--- src/rtl/rv32ima_pkg.sv ---
// ---------------------------------------------------------------------------
// rv32ima_pkg
// Shared types for the rv32ima memory path: the machine word, the RAM
// wrapper's handshake state and the RAM arbiter's state and port types.
// Also holds the saturating increment used by the arbiter's statistics
// counters.
// ---------------------------------------------------------------------------
package rv32ima_pkg;

    typedef logic [31:0] word_t;

    // Handshake state published by the RAM wrapper.
    typedef enum logic [1:0] {
        RAM_FREE  = 2'd0,
        RAM_ADDR  = 2'd1,
        RAM_DATA  = 2'd2,
        RAM_ERROR = 2'd3
    } ram_state_t;

    // Arbiter sequencing.
    typedef enum logic [1:0] {
        IDLE   = 2'd0,
        ACCESS = 2'd1,
        RESP   = 2'd2
    } arb_state_t;

    // Requester identity.
    typedef enum logic {
        IMEM = 1'b0,
        DMEM = 1'b1
    } arb_port_t;

    // Instruction fetches are always full words.
    localparam logic [1:0] IMEM_WIDTH = 2'b10;

    // Increment that sticks at all-ones instead of wrapping.
    function automatic word_t sat_inc(input word_t value);
        word_t result;
        if (value == 32'hFFFF_FFFF) begin
            result = value;
        end else begin
            result = value + 32'd1;
        end
        return result;
    endfunction

endpackage

--- src/rtl/ram_arb_grant.sv ---
// ---------------------------------------------------------------------------
// ram_arb_grant
// Combinational winner selection between the fetch and load/store ports.
//   imem_req    in   fetch port has a request pending
//   dmem_req    in   load/store port has a request pending
//   last_grant  in   port that was served most recently
//   grant_valid out  some port is requesting
//   grant_port  out  the winning port (meaningful only with grant_valid)
// DPRIO = 1 gives dmem every tie; DPRIO = 0 hands a tie to the port that
// was not served last, so neither side can starve.
// ---------------------------------------------------------------------------
module ram_arb_grant
    import rv32ima_pkg::*;
#(
    parameter logic DPRIO = 1'b1
) (
    input  logic      imem_req,
    input  logic      dmem_req,
    input  arb_port_t last_grant,
    output logic      grant_valid,
    output arb_port_t grant_port
);

    // Winner selection from the current request pair.
    always_comb begin
        grant_valid = imem_req | dmem_req;
        grant_port  = IMEM;
        if (imem_req && dmem_req) begin
            if (DPRIO) begin
                grant_port = DMEM;
            end else if (last_grant == IMEM) begin
                grant_port = DMEM;
            end else begin
                grant_port = IMEM;
            end
        end else if (dmem_req) begin
            grant_port = DMEM;
        end else begin
            grant_port = IMEM;
        end
    end

endmodule

--- src/rtl/ram_arbiter.sv ---
// ---------------------------------------------------------------------------
// ram_arbiter
// Arbitrates the fetch port (imem) and the load/store port (dmem) onto the
// single RAM master interface, follows the RAM's ram_state handshake and
// returns a one-cycle rdy pulse with load data and an error flag to the
// port that was served. A bounded wait aborts stuck accesses, and a
// simultaneous load+store request is rejected without touching the RAM.
//
// Ports
//   clk, rst                  clock (same as the RAM clock), async high reset
//   imem_ren/imem_addr        fetch request, held until imem_rdy
//   imem_rdy/rdata/err        one-cycle completion pulse with data and error
//   dmem_ren/wen/addr/width/wdata  load/store request, held until dmem_rdy
//   dmem_rdy/rdata/err        one-cycle completion pulse with data and error
//   ram_ren/wen/addr/width/store   RAM master side (all registered)
//   ram_load, ram_state       RAM read data and handshake state
//
// Optional build macro RAM_ARB_STATS_EN adds saturating counters on the
// ports imem_grants, dmem_grants and wait_cycles.
// ---------------------------------------------------------------------------
module ram_arbiter
    import rv32ima_pkg::*;
#(
    parameter logic       DPRIO   = 1'b1,
    parameter logic [7:0] TIMEOUT = 8'd32
) (
    input  logic        clk,
    input  logic        rst,
    input  logic        imem_ren,
    input  word_t       imem_addr,
    output logic        imem_rdy,
    output word_t       imem_rdata,
    output logic        imem_err,
    input  logic        dmem_ren,
    input  logic        dmem_wen,
    input  word_t       dmem_addr,
    input  logic [1:0]  dmem_width,
    input  word_t       dmem_wdata,
    output logic        dmem_rdy,
    output word_t       dmem_rdata,
    output logic        dmem_err,
    output logic        ram_ren,
    output logic        ram_wen,
    output word_t       ram_addr,
    output logic [1:0]  ram_width,
    output word_t       ram_store,
    input  word_t       ram_load,
    input  logic [1:0]  ram_state
`ifdef RAM_ARB_STATS_EN
    ,
    output word_t       imem_grants,
    output word_t       dmem_grants,
    output word_t       wait_cycles
`endif
);

    arb_state_t state_r, state_nxt_s;
    arb_port_t  port_r, port_nxt_s;
    arb_port_t  last_grant_r, last_grant_nxt_s;
    logic [7:0] cnt_r, cnt_nxt_s;

    logic       ram_ren_r, ram_ren_nxt_s;
    logic       ram_wen_r, ram_wen_nxt_s;
    word_t      ram_addr_r, ram_addr_nxt_s;
    logic [1:0] ram_width_r, ram_width_nxt_s;
    word_t      ram_store_r, ram_store_nxt_s;
    logic       imem_rdy_r, imem_rdy_nxt_s;
    word_t      imem_rdata_r, imem_rdata_nxt_s;
    logic       imem_err_r, imem_err_nxt_s;
    logic       dmem_rdy_r, dmem_rdy_nxt_s;
    word_t      dmem_rdata_r, dmem_rdata_nxt_s;
    logic       dmem_err_r, dmem_err_nxt_s;

    logic       dmem_req_s;
    logic       illegal_s;
    logic       grant_valid_s;
    arb_port_t  grant_port_s;
    logic       ram_done_s;
    logic       ram_fail_s;
    logic       timeout_hit_s;
    logic       finish_s;

    assign dmem_req_s    = dmem_ren | dmem_wen;
    assign illegal_s     = dmem_ren & dmem_wen;
    assign ram_done_s    = (ram_state == RAM_DATA);
    assign ram_fail_s    = (ram_state == RAM_ERROR);
    // cnt_r counts completed ACCESS cycles, so TIMEOUT-1 marks the last one.
    assign timeout_hit_s = (TIMEOUT != 8'd0) && (cnt_r == (TIMEOUT - 8'd1));
    assign finish_s      = ram_done_s | ram_fail_s | timeout_hit_s;

    ram_arb_grant #(
        .DPRIO (DPRIO)
    ) u_grant (
        .imem_req    (imem_ren),
        .dmem_req    (dmem_req_s),
        .last_grant  (last_grant_r),
        .grant_valid (grant_valid_s),
        .grant_port  (grant_port_s)
    );

    // State register.
    always_ff @(posedge clk or posedge rst) begin
        if (rst) begin
            state_r <= IDLE;
        end else begin
            state_r <= state_nxt_s;
        end
    end

    // Next-state decode.
    always_comb begin
        state_nxt_s = state_r;
        case (state_r)
            IDLE: begin
                if (illegal_s) begin
                    state_nxt_s = RESP;
                end else if (grant_valid_s) begin
                    state_nxt_s = ACCESS;
                end else begin
                    state_nxt_s = IDLE;
                end
            end
            ACCESS: begin
                if (finish_s) begin
                    state_nxt_s = RESP;
                end else begin
                    state_nxt_s = ACCESS;
                end
            end
            RESP:    state_nxt_s = IDLE;
            default: state_nxt_s = IDLE;
        endcase
    end

    // Next values of the registered outputs, the wait counter and grant history.
    always_comb begin
        ram_ren_nxt_s    = ram_ren_r;
        ram_wen_nxt_s    = ram_wen_r;
        ram_addr_nxt_s   = ram_addr_r;
        ram_width_nxt_s  = ram_width_r;
        ram_store_nxt_s  = ram_store_r;
        imem_rdy_nxt_s   = 1'b0;
        imem_rdata_nxt_s = imem_rdata_r;
        imem_err_nxt_s   = imem_err_r;
        dmem_rdy_nxt_s   = 1'b0;
        dmem_rdata_nxt_s = dmem_rdata_r;
        dmem_err_nxt_s   = dmem_err_r;
        port_nxt_s       = port_r;
        last_grant_nxt_s = last_grant_r;
        cnt_nxt_s        = cnt_r;
        case (state_r)
            IDLE: begin
                if (illegal_s) begin
                    // Rejected outright; the RAM never sees it.
                    port_nxt_s     = DMEM;
                    dmem_rdy_nxt_s = 1'b1;
                    dmem_err_nxt_s = 1'b1;
                end else if (grant_valid_s) begin
                    port_nxt_s = grant_port_s;
                    if (grant_port_s == DMEM) begin
                        ram_ren_nxt_s   = dmem_ren;
                        ram_wen_nxt_s   = dmem_wen;
                        ram_addr_nxt_s  = dmem_addr;
                        ram_width_nxt_s = dmem_width;
                        ram_store_nxt_s = dmem_wdata;
                        dmem_err_nxt_s  = 1'b0;
                    end else begin
                        ram_ren_nxt_s   = 1'b1;
                        ram_wen_nxt_s   = 1'b0;
                        ram_addr_nxt_s  = imem_addr;
                        ram_width_nxt_s = IMEM_WIDTH;
                        ram_store_nxt_s = 32'd0;
                        imem_err_nxt_s  = 1'b0;
                    end
                end else begin
                    port_nxt_s = port_r;
                end
            end
            ACCESS: begin
                cnt_nxt_s = cnt_r + 8'd1;
                if (finish_s) begin
                    ram_ren_nxt_s = 1'b0;
                    ram_wen_nxt_s = 1'b0;
                    if (port_r == DMEM) begin
                        dmem_rdy_nxt_s = 1'b1;
                        dmem_err_nxt_s = ~ram_done_s;
                        if (ram_done_s) begin
                            // Stores return no data.
                            dmem_rdata_nxt_s = ram_wen_r ? 32'd0 : ram_load;
                        end else begin
                            dmem_rdata_nxt_s = dmem_rdata_r;
                        end
                    end else begin
                        imem_rdy_nxt_s = 1'b1;
                        imem_err_nxt_s = ~ram_done_s;
                        if (ram_done_s) begin
                            imem_rdata_nxt_s = ram_load;
                        end else begin
                            imem_rdata_nxt_s = imem_rdata_r;
                        end
                    end
                end else begin
                    ram_ren_nxt_s = ram_ren_r;
                end
            end
            RESP: begin
                last_grant_nxt_s = port_r;
                cnt_nxt_s        = 8'd0;
            end
            default: begin
                cnt_nxt_s = 8'd0;
            end
        endcase
    end

    // Output and datapath registers.
    always_ff @(posedge clk or posedge rst) begin
        if (rst) begin
            ram_ren_r    <= 1'b0;
            ram_wen_r    <= 1'b0;
            ram_addr_r   <= 32'd0;
            ram_width_r  <= 2'd0;
            ram_store_r  <= 32'd0;
            imem_rdy_r   <= 1'b0;
            imem_rdata_r <= 32'd0;
            imem_err_r   <= 1'b0;
            dmem_rdy_r   <= 1'b0;
            dmem_rdata_r <= 32'd0;
            dmem_err_r   <= 1'b0;
            port_r       <= IMEM;
            last_grant_r <= IMEM;
            cnt_r        <= 8'd0;
        end else begin
            ram_ren_r    <= ram_ren_nxt_s;
            ram_wen_r    <= ram_wen_nxt_s;
            ram_addr_r   <= ram_addr_nxt_s;
            ram_width_r  <= ram_width_nxt_s;
            ram_store_r  <= ram_store_nxt_s;
            imem_rdy_r   <= imem_rdy_nxt_s;
            imem_rdata_r <= imem_rdata_nxt_s;
            imem_err_r   <= imem_err_nxt_s;
            dmem_rdy_r   <= dmem_rdy_nxt_s;
            dmem_rdata_r <= dmem_rdata_nxt_s;
            dmem_err_r   <= dmem_err_nxt_s;
            port_r       <= port_nxt_s;
            last_grant_r <= last_grant_nxt_s;
            cnt_r        <= cnt_nxt_s;
        end
    end

    assign ram_ren    = ram_ren_r;
    assign ram_wen    = ram_wen_r;
    assign ram_addr   = ram_addr_r;
    assign ram_width  = ram_width_r;
    assign ram_store  = ram_store_r;
    assign imem_rdy   = imem_rdy_r;
    assign imem_rdata = imem_rdata_r;
    assign imem_err   = imem_err_r;
    assign dmem_rdy   = dmem_rdy_r;
    assign dmem_rdata = dmem_rdata_r;
    assign dmem_err   = dmem_err_r;

`ifdef RAM_ARB_STATS_EN
    word_t imem_grants_r, dmem_grants_r, wait_cycles_r;
    logic  imem_win_s, dmem_win_s, imem_wait_s, dmem_wait_s;

    assign dmem_win_s  = (state_r == IDLE) &&
                         (illegal_s || (grant_valid_s && (grant_port_s == DMEM)));
    assign imem_win_s  = (state_r == IDLE) && !illegal_s && grant_valid_s &&
                         (grant_port_s == IMEM);
    // A port is waiting when it requests but is neither winning now nor in service.
    assign imem_wait_s = imem_ren && !imem_win_s &&
                         !((state_r != IDLE) && (port_r == IMEM));
    assign dmem_wait_s = dmem_req_s && !dmem_win_s &&
                         !((state_r != IDLE) && (port_r == DMEM));

    // Saturating grant and wait statistics.
    always_ff @(posedge clk or posedge rst) begin
        if (rst) begin
            imem_grants_r <= 32'd0;
            dmem_grants_r <= 32'd0;
            wait_cycles_r <= 32'd0;
        end else begin
            imem_grants_r <= imem_win_s ? sat_inc(imem_grants_r) : imem_grants_r;
            dmem_grants_r <= dmem_win_s ? sat_inc(dmem_grants_r) : dmem_grants_r;
            wait_cycles_r <= (imem_wait_s || dmem_wait_s) ? sat_inc(wait_cycles_r)
                                                          : wait_cycles_r;
        end
    end

    assign imem_grants = imem_grants_r;
    assign dmem_grants = dmem_grants_r;
    assign wait_cycles = wait_cycles_r;
`endif

endmodule

--- config.mk ---
export PLATFORM = asap7
export DESIGN_NAME = ram_arbiter
export DESIGN_NICKNAME = d
export VERILOG_FILES = /design/src/rtl/rv32ima_pkg.sv /design/src/rtl/ram_arb_grant.sv /design/src/rtl/ram_arbiter.sv
export SDC_FILE = /design/constraint.sdc
export NUM_CORES = 1
export LEC_CHECK = 0
export BUFFER_PORTS_ARGS = -buffer_cell BUFx4_ASAP7_75t_R
export CAP_MARGIN = 40
export CORE_AREA = 1 1 22.5 12
export CORNER = BC
export CTS_CLUSTER_DIAMETER = 15
export DETAILED_ROUTE_END_ITERATION = 8
export DIE_AREA = 0 0 23.5 13
export GPL_TIMING_DRIVEN = 1
export HOLD_SLACK_MARGIN = 5.0
export PLACE_DENSITY = 0.7
export SLEW_MARGIN = 20
export SYNTH_ARGS = -nofsm -noshare
export SYNTH_HDL_FRONTEND = slang
export SYNTH_HIERARCHICAL = 1
export SYNTH_MINIMUM_KEEP_SIZE = 0
export SYNTH_SLANG_ARGS = --single-unit
--- constraint.sdc ---
# times in ps, capacitances in fF
create_clock -name clk -period 350 [get_ports clk]
set_input_delay 0 -clock clk [delete_from_list [all_inputs] [get_ports clk]]
set_output_delay 0 -clock clk [all_outputs]
set_load 2 [all_outputs]
# Yosys cells after proc, flatten, opt, wreduce, memory -nomap -nowiden
# Index checks and enable logic that the tools add are counted.
# Widths: inputs -> output; s select.
dict set report totals {
  inputBits 137
  ff_bits 147
}
dict set report op_classes {
  n_eq_ne 12
  bitwise 8
  addsub 1
  n_mux 41
  reduce_logical 11
}
# op n
set op_table {}
lappend op_table {{$mux 32} 3}
lappend op_table {{$mux 1} 28}
lappend op_table {{$pmux 8 s2} 1}
lappend op_table {{$ne 2x2->1 const B} 6}
lappend op_table {{$reduce_and 4->1} 3}
lappend op_table {{$pmux 1 s2} 5}
lappend op_table {{$add 8x1->8 const B} 1}
lappend op_table {{$eq 8x5->1 const B} 1}
lappend op_table {{$mux 2} 3}
lappend op_table {{$ne 3x3->1 const B} 2}
lappend op_table {{$reduce_and 6->1} 1}
lappend op_table {{$reduce_and 5->1} 1}
lappend op_table {{$eq 2x2->1 const B} 2}
lappend op_table {{$or 1x1->1} 4}
lappend op_table {{$pmux 2 s2} 1}
lappend op_table {{$reduce_bool 2->1} 2}
lappend op_table {{$not 1->1} 3}
lappend op_table {{$reduce_and 3->1} 1}
lappend op_table {{$eq 2x1->1 const B} 1}
lappend op_table {{$logic_not 2->1} 1}
lappend op_table {{$reduce_and 2->1} 1}
lappend op_table {{$and 1x1->1} 1}
lappend op_table {{$logic_and 1x1->1} 1}

# Longest topological paths before layout
# Gate-level depths: netlist (run 1).
dict set report depth {
  word_depth 7
  mapped_depth 7
  ltp_nobuf 6
}

# Modules after synthesis
# The synthesis (run 1) kept the hierarchy.
# module area_each_um2 cells_each n_inst seq_area_each_um2
set modules_own_cells {}
lappend modules_own_cells {ram_arbiter 102.293 733 1 56.104}
lappend modules_own_cells {ram_arb_grant 0.248 2 1 0.000}

# Worst setup path before layout (run 1)
# Ideal clock, no wire load.
dict set report synth_timing {
  path_kind {flip-flop to flip-flop}
  from {reg cnt_r[0]}
  to {reg cnt_r[7]}
  slack_ps 158.3
  stages_incl_launch_ff 6
  n_path_buf 0
  arrival_ps 177.2
  required_time_ps 335.4
  period_less_slack_ps 191.7
  path_cell_list {DFFASRHQNx1 -> OR5x1 -> OR3x1 -> OR2x2 -> XOR2x2 -> AND2x4}
}
dict set report synth_via {
  elab_chain_cells 2
}
# item line_no
set synth_lines {}
lappend synth_lines {{start, declared} ram_arbiter.sv:60} ;# logic [7:0] cnt_r, cnt_nxt_s;
lappend synth_lines {{start signal, assigned} ram_arbiter.sv:247} ;# cnt_r <= cnt_nxt_s;
lappend synth_lines {{$add 8x1->8} ram_arbiter.sv:180} ;# cnt_nxt_s = cnt_r + 8'd1;
lappend synth_lines {{$pmux 8 s2} ram_arbiter.sv:151} ;# case (state_r)
# Every way passes these cells.
# A chain may end at the register's enable or synchronous reset.

# Worst setup path in the final report (run 1)
dict set report layout_timing {
  from {reg state_r[1]}
  to {reg ram_addr_r[26], in the netlist ram_addr[26]}
}
dict set report layout_via {
  elab_chain_cells 2
}
# item line_no
set layout_lines {}
lappend layout_lines {{start, declared} ram_arbiter.sv:57} ;# arb_state_t state_r, state_nxt_s;
lappend layout_lines {{start signal, assigned} ram_arbiter.sv:106} ;# state_r <= state_nxt_s;
lappend layout_lines {{$logic_not 2->1} ram_arbiter.sv:151}
lappend layout_lines {{$reduce_and 3->1 (no line)} --}
lappend layout_lines {{end signal, assigned} ram_arbiter.sv:236} ;# ram_addr_r <= ram_addr_nxt_s;
lappend layout_lines {{end, declared} ram_arbiter.sv:64} ;# word_t ram_addr_r, ram_addr_nxt_s;
# Every way passes these cells.

==> results of run 1 <==
## sequential cells by signal, indices dropped and copies added (netlist names)
signal and cells:
ram_ren 1, ram_store 32, dmem_rdata 32, cnt_r 8
port_r 1, imem_rdy 1, dmem_rdy 1, ram_addr 32
ram_width 2, ram_wen 1, imem_rdata 32, imem_err 1
dmem_err 1, state_r 2
## stage by stage
step / cell area (um2) / setup slack, ps / power [uW] / std cells
finish: 180 / 69.4 / 3990 / 1723
global route: 180 / 67.2 / 4100 / 1723
CTS: 161 / 94.7 / 3740 / 1468
detailed placement: 136 / 104 / 2730 / 1192
global placement: 136 / 106 / 2710 / 1190
floorplan: 108 / 74.9 / 2120 / 876
## power groups by stage
stage | logic (uW) | registers (uW) | clock network (uW)
2_1_floorplan | 945 | 1170 | 0
3_3_place_gp | 1490 | 1220 | 0
3_5_place_dp | 1520 | 1210 | 0
4_1_cts | 1710 | 1200 | 835
5_1_grt | 2020 | 1220 | 860
6_report | 1950 | 1200 | 834
## worst min-delay path, stage by stage
cell    delay (ps)
BUFx2           10
BUFx2           12
BUFx4           17
BUFx2           13
AND3x1          11
AO21x1          12
## worst paths after layout
path / cells past startpoint / start / endpoint
hold / removal: 6 / ram_load[18] / dmem_rdata[18]
setup reg to reg: 7 / state_r[1] / ram_addr[26]
hold reg to reg: 2 / dmem_rdata[13] / dmem_rdata[13]
min in group asynchronous: 7 / rst / ram_addr[19]
max in group asynchronous: 8 / rst / cnt_r[6]
setup / recovery: 7 / state_r[1] / ram_addr[26]
## final cells by class
| type | count | area, um2 |
|---|---|---|
| timing repair buffer | 782 | 66.0 |
| sequential | 147 | 55.7 |
| fill | 1055 | 51.5 |
| multi-input combinational | 359 | 34.7 |
| inverter | 177 | 7.79 |
| tie | 147 | 6.43 |
| clock buffer | 21 | 6.24 |
| tap | 80 | 2.33 |
| clock inverter | 10 | 0.860 |
## routing by layer
metal | vias up | GRT usage | wire (um)
M1 | 3943 | - | -
M2 | 5472 | 0.259 | 1080
M3 | 894 | 0.207 | 1570
M4 | 191 | 0.0629 | 470
M5 | 2 | 0.0400 | 146
M6 | 0 | 0 | 0
M7 | - | 0 | 0
==> flow_summary.ini, run 1 <==
[run_status]
status = finished clean

[pwr]
internal_power_uw = 2680
power_switching_uw = 1310
pwr_density_cell_nw_per_um2 = 22100
seq_power_share = 0.302
clockPowerShare = 0.209
p_sw_frac = 0.328
pwr-share-comb = 0.489
irDropWorstVdd_mv = 15.1
leakagePower_uw = 0.0997

[routing]
wl_um = 3270
vias_per_cell = 6.10
avgRoutedWirePerCell_um = 1.89
drc = 0
dr.pass1.iters = 3
drtIter0Drc = 200
ant_nets = 0
vias = 10500

[worst_setup_path]
cp_top_family = buffers and inverters
timing.critical_path.mode_cell = BUFx2
arrival_ps = 325
critPathKind = register to register
cp-end-kind = register
cp_cell_sequence = AND4x1 -> BUFx3 -> BUFx16f -> OA211x2 -> BUFx2 -> AOI21x1 -> BUFx2
r2r_slack_ps = 69
slowest_stage = DFFASRHQNx1
cp_max_fo = 41
critPathLaunchType = register
required_ps = 395
crit_buf_inv = 4
slowest_delay_ps = 79

[floorplanning]
die_h_um = 13
io_pins = 273
rows = 40
dieArea_um2 = 306
core_area_um2 = 232
die-width_um = 23.5
initial_core_util = 0.440

[finish]
syn_to_final_growth_pct = 76.7
final_cell_mix = BUFx2 (499), BUFx4 (272), INVx1 (175)
n_antenna_cell = 0
drive_above_1_share = 0.550
nNetsFinal = 1768
utilization = 0.777
mostFrequentLayoutCell = BUFx2

[global_route]
grt_max_degree = 101
grt_pass1_vias = 8586
grt_pass1_wl_um = 4420
track_usage = 0.115
grt_overflow_total = 0

[sta]
timing.fmax_mhz = 3560
worst_slew_pin_slew_ps = 188
slew_headroom = 0.413
grt_setup_unrepaired = false
hold_viol = 0
clock_skew_ps = 6.57
setup_viol = 0
maxSlewViolCount = 0
fin_crit_sh = 0.802
whs_ps = 5.95
period_minus_slack_ps = 281
tns_ps = 0

[placement]
io_buffers = 272
dp_hpwl_um = 1860
gp_congestion = 0.559

[clock_tree]
hold_buffers = 245
cts_max_level = 4
cts_inserted_buffers = 17
clockBufferDepth = 2
cts_tree = done
clkTransAtPathRegs_ps = 10
postCtsSetupBuffers = 0
cts_root_buffer = BUFx8
cts_resized = 0
clock_sinks = 147
clk_latency_ps = 61

[hold_path]
min-delay-path-class = input port to register

[job]
drv_cap = 0

[synth]
syn_inst = 730
synth_area_um2 = 102
ys.warnings.count = 33
syn_avg_cell_area_um2 = 0.140
Power figures use the tool's default switching activity.
==> inputs of run 2 (changes only) <==
Settings changed: ABC_AREA set to 1, CORE_AREA 1 1 22.5 12 to 1 1 23.9 12.7, DIE_AREA 0 0 23.5 13 to 0 0 24.9 13.7, PLACE_DENSITY 0.7 to 0.69.
Clock period 350 ps to 260 ps, I/O delays scaled along.
==> run 2 against run 1 <==
Effect of this change:
- clock skew about the same
- fmax increased by 14%
- via count increased by 4.3%
- sequential power increased by 28%
- global-route usage decreased by 0.40 points
- register-to-register slack got worse by 57 ps
- worst hold slack improved by 1.2 ps
- final cell count increased by 3.2%
- core utilization decreased by 6.1 points
- critical endpoint is now ram_store[23]
- largest cell class unchanged
- largest power group unchanged
==> flow_summary.ini, run 2 <==
[finish]
utilization = 0.717
mostFrequentLayoutCell = BUFx2
final_area_um2 = 190
multiInputGateArea_um2 = 47.2
syn_to_final_growth_pct = 64.8
final_cell_mix = BUFx2 (456), BUFx4 (272), INVx1 (148)
fillers = 1257
nNetsFinal = 1818
n_antenna_cell = 0
seq_area_um2 = 55.7
drive_above_1_share = 0.544

[floorplanning]
initial_core_util = 0.435
core_area_um2 = 265
rows = 43
die-width_um = 24.9
die_h_um = 13.7
io_pins = 273
dieArea_um2 = 341

[worst_setup_path]
cp_max_fo = 25
reg2reg_to = ram_store[23]
r2r_slack_ps = 13
cp-end-kind = register
critPathLaunch = state_r[1]
cp_cell_sequence = AND2x4 -> NAND2x1 -> NOR2x2 -> BUFx3 -> AND3x1 -> BUFx2 -> AO21x1 -> BUFx2
slowest_stage = DFFASRHQNx1
arrival_ps = 290
critPathLaunchType = register
critPathKind = register to register
slowest_delay_ps = 69
cp_top_family = simple AND/OR/NAND/NOR gates
ff2ff_path_depth = 8
crit_buf_inv = 3
timing.critical_path.mode_cell = BUFx2
reg2reg_from = state_r[1]
required_ps = 303

[placement]
dpl_cell_area_um2 = 150
dpl_worst_slack_ps = 43.1
gp_congestion = 0.554
io_buffers = 272
dp_hpwl_um = 2100

[sta]
grt_setup_unrepaired = false
clock_skew_ps = 6.53
tns_ps = 0
fin_crit_sh = 0.950
slew_headroom = 0.291
maxSlewViolCount = 0
timing.fmax_mhz = 4050
setup_viol = 0
period_minus_slack_ps = 247
whs_ps = 7.19
worst_slack_ps = 12.9
hold_viol = 0
worst_slew_pin_slew_ps = 227

[synth]
syn_inst = 811
ys.warnings.count = 33
syn_avg_cell_area_um2 = 0.142
synth_area_um2 = 115

[global_route]
grt_max_degree = 65
top_usage_layer = M2
grt_overflow_total = 0
grt_pass1_vias = 9315
grt_use_m4 = 0.0457
grt_use_m3 = 0.201
grt_pass1_wl_um = 4790
track_usage = 0.111
m2_usage = 0.257

[pwr]
irDropWorstVdd_mv = 13.5
leakagePower_uw = 0.104
pwr_density_cell_nw_per_um2 = 28600

[clock_tree]
clockBufferDepth = 2
clk_latency_ps = 60
cts_resized = 0
clkTransAtPathRegs_ps = 10
cts_tree = done
cts_inserted_buffers = 17
clock_sinks = 147
cts_root_buffer = BUFx8
cts_max_level = 4

[hold_path]
min_delay_path_depth = 6
hold_start = imem_ren
min_to = port_r
min-delay-path-class = input port to register

[run_status]
status = finished clean

[routing]
drtIter0Drc = 225
routed-wl-m3_um = 1580
ant_nets = 0
drc = 0
vias = 11000
drt-m2-wl_um = 1180
avgRoutedWirePerCell_um = 1.89
dr.pass1.iters = 3
wl_m4_um = 414
wl_um = 3370
vias_per_cell = 6.16

[job]
drv_cap = 0
[run 2: cell count changes in the layout (fill, tap and decap cells not counted), moves of 13 or more]
cell	previous run	this run
AND2x2	5	67
NOR2x1	6	76
BUFx2	499	456
BUFx3	3	16
AOI21x1	34	6
OA211x2	33	1
INVx1	175	148
OA21x2	36	3
NAND2x1	74	33
NAND3x1	0	23
AO21x2	0	28
AND3x1	72	39
OAI21x1	2	40
AO21x1	71	108
[run 2: layout make-up]
type                       instances  area share
clock buffer                      24      0.0351
clock inverter                     6     0.00261
inverter                         154      0.0365
multi-input combinational        460       0.248
sequential                       147       0.293
tap                               86      0.0132
tie                              147      0.0338
timing repair buffer             754       0.337
[run 2: per-layer routing]
metal / share of wire / vias to the layer above
M1: - / 4091
M2: 0.35 / 5807
M3: 0.47 / 818
M4: 0.12 / 233
M5: 0.057 / 4
M6: 0.0012 / 0
M7: 0 / -
[run 2: how the worst max path moves through the flow]
stage,to,cells past startpoint
5_1_grt,ram_store[19],8
3_3_place_gp,ram_wen,6
2_1_floorplan,imem_rdata[21],7
4_1_cts,imem_rdata[2],9
6_report,ram_store[23],8
3_5_place_dp,ram_wen,6
[run 2: power breakdown]
group / switching (uW) / internal (uW)
Combinational: 1240 / 1540
Clock: 389 / 740
Sequential: 227 / 1300
Total: 1860 / 3580
[run 2: worst register-to-register path, stage delays in order (launching register included)]
cell and delay (ps):
DFFASRHQNx1 69, AND2x4 29, NAND2x1 11, NOR2x2 13, BUFx3 28, AND3x1 40
BUFx2 14, AO21x1 12, BUFx2 14
[run 2: through the flow]
step	power [uW]	instances
final	5440	1778
after global routing	5610	1778
after CTS	5260	1591
after detailed placement	3850	1293
after global placement	3830	1292
after floorplan	3040	957
[run 2: timing repair]
| action | 4_1_cts | 5_1_grt |
|---|---|---|
| endpoints found under the hold margin | 182 | 83 |
| setup buffers | 0 | 0 |
| hold buffers | 268 | 187 |
| endpoints found under the setup margin | 0 | 0 |
==> inputs of run 3 (changes only) <==
Settings changed: PLACE_DENSITY 0.69 to 0.71, SLEW_MARGIN 20 to 10.
==> run 3 against run 2 <==
Effect of this change:
- via count fell by 1.3%
- non-clock buffer count up 8
- wire length is 2.3% lower
- worst hold slack worse by 0.88 ps
- combinational power is 1% higher
- flip-flop and latch count did not move
- sequential share of layout area fell by 0.20 points
==> flow_summary.ini, run 3 (same netlist as run 2, synthesis figures left out) <==
[run_status]
status = finished clean

[worst_setup_path]
reg2reg_from = state_r[1]
critPathLaunchType = register
critPathLaunch = state_r[1]
critPathKind = register to register
arrival_ps = 310
ff2ff_path_depth = 10
cp-end-kind = register
required_ps = 312
cp_max_fo = 23

[sta]
slew_headroom = 0.606
grt_setup_unrepaired = false
worst_slew_pin_slew_ps = 126
timing.fmax_mhz = 3870
maxSlewViolCount = 0
fin_crit_sh = 0.993
period_minus_slack_ps = 258
whs_ps = 6.31
hold_viol = 0
clock_skew_ps = 6.35
tns_ps = 0
setup_viol = 0

[job]
drv_cap = 0

[routing]
avgRoutedWirePerCell_um = 1.84
vias = 10800
ant_nets = 0
wl_um = 3290
vias_per_cell = 6.05
routed-wl-m3_um = 1610
dr.pass1.iters = 4
drt-m2-wl_um = 1130
drc = 0
wl_m4_um = 358
drtIter0Drc = 172

[floorplanning]
die-width_um = 24.9
dieArea_um2 = 341
die_h_um = 13.7
io_pins = 273
core_area_um2 = 265
initial_core_util = 0.435
rows = 43

[finish]
syn_to_final_growth_pct = 66.0
final_cell_mix = BUFx2 (466), BUFx4 (272), INVx1 (148)
fillers = 1248
mostFrequentLayoutCell = BUFx2
multiInputGateArea_um2 = 47.2
seq_area_um2 = 55.7
n_antenna_cell = 0
fin_cells = 1788
drive_above_1_share = 0.547
nNetsFinal = 1826

[clock_tree]
cts_max_level = 4
cts_inserted_buffers = 17
cts_root_buffer = BUFx8
clkTransAtPathRegs_ps = 10
cts_tree = done
clk_latency_ps = 61
cts_resized = 0
clock_sinks = 147
clockBufferDepth = 2

[global_route]
grt_max_degree = 70
grt_pass1_wl_um = 4800
track_usage = 0.110
grt_overflow_total = 0
grt_pass1_vias = 9381

[pwr]
pwr_density_cell_nw_per_um2 = 28600
irDropWorstVdd_mv = 12.9
leakagePower_uw = 0.105

[placement]
gp_congestion = 0.551
placed_cells = 1287
io_buffers = 272
dp_hpwl_um = 2040

[hold_path]
min-delay-path-class = input port to register
min_delay_path_depth = 6
hold_start = ram_state[0]
run 3: routing by layer:
layer	part of all wire	vias to the layer above	GRT usage
M6	0	0	0
M3	0.49	780	0.210
M5	0.059	0	0.0469
M4	0.11	229	0.0439
M7	0	-	0
M1	-	4110	-
M2	0.34	5697	0.242
run 3: final timing paths:
check	endpoint	slack, ps
setup / recovery	imem_rdata[22]	2
hold / removal	imem_rdata[2]	6
setup reg to reg	imem_rdata[22]	2
hold reg to reg	imem_err	46
max in group asynchronous	ram_addr[25]	114
min in group asynchronous	dmem_rdata[8]	19
run 3: what timing repair did:
item	4_1_cts	5_1_grt
endpoints found under the setup margin	0	23
endpoints found under the hold margin	264	88
hold buffers	267	199
setup buffers	0	3
run 3: final cells by class:
cell class	instances	area share
Clock buffer	23	0.0341
Clock inverter	9	0.00419
Inverter	154	0.0363
Multi-Input combinational cell	460	0.247
Sequential cell	147	0.291
Tap cell	86	0.0131
Tie cell	147	0.0336
Timing Repair Buffer	762	0.341
run 3: stage by stage:
stage	utilization	cell area (um2)	worst slack, ps	total power, uW
after floorplan	-	122	72.2	3040
after CTS	0.666	177	14.4	5270
final	0.721	191	1.85	5480
after detailed placement	0.565	150	32.5	3850
after global placement	0.562	149	34.2	3830
after global routing	0.721	191	5.73	5660
run 3: where the power goes:
part | internal [uW] | switching, uW | leakage (uW)
combinational | 1560 | 1250 | 0.0815
sequential | 1300 | 222 | 0.0164
clock | 735 | 407 | 0.00712
total | 3600 | 1880 | 0.105
run 3: critical path: stages (launching register included):
cell         delay [ps]
DFFASRHQNx1          56
BUFx6f               22
INVx6                 6
NOR2x2               19
INVx5                14
NOR3x2               15
BUFx6f               21
NAND3x2              22
BUFx2                19
NAND2x2               5
BUFx2                13
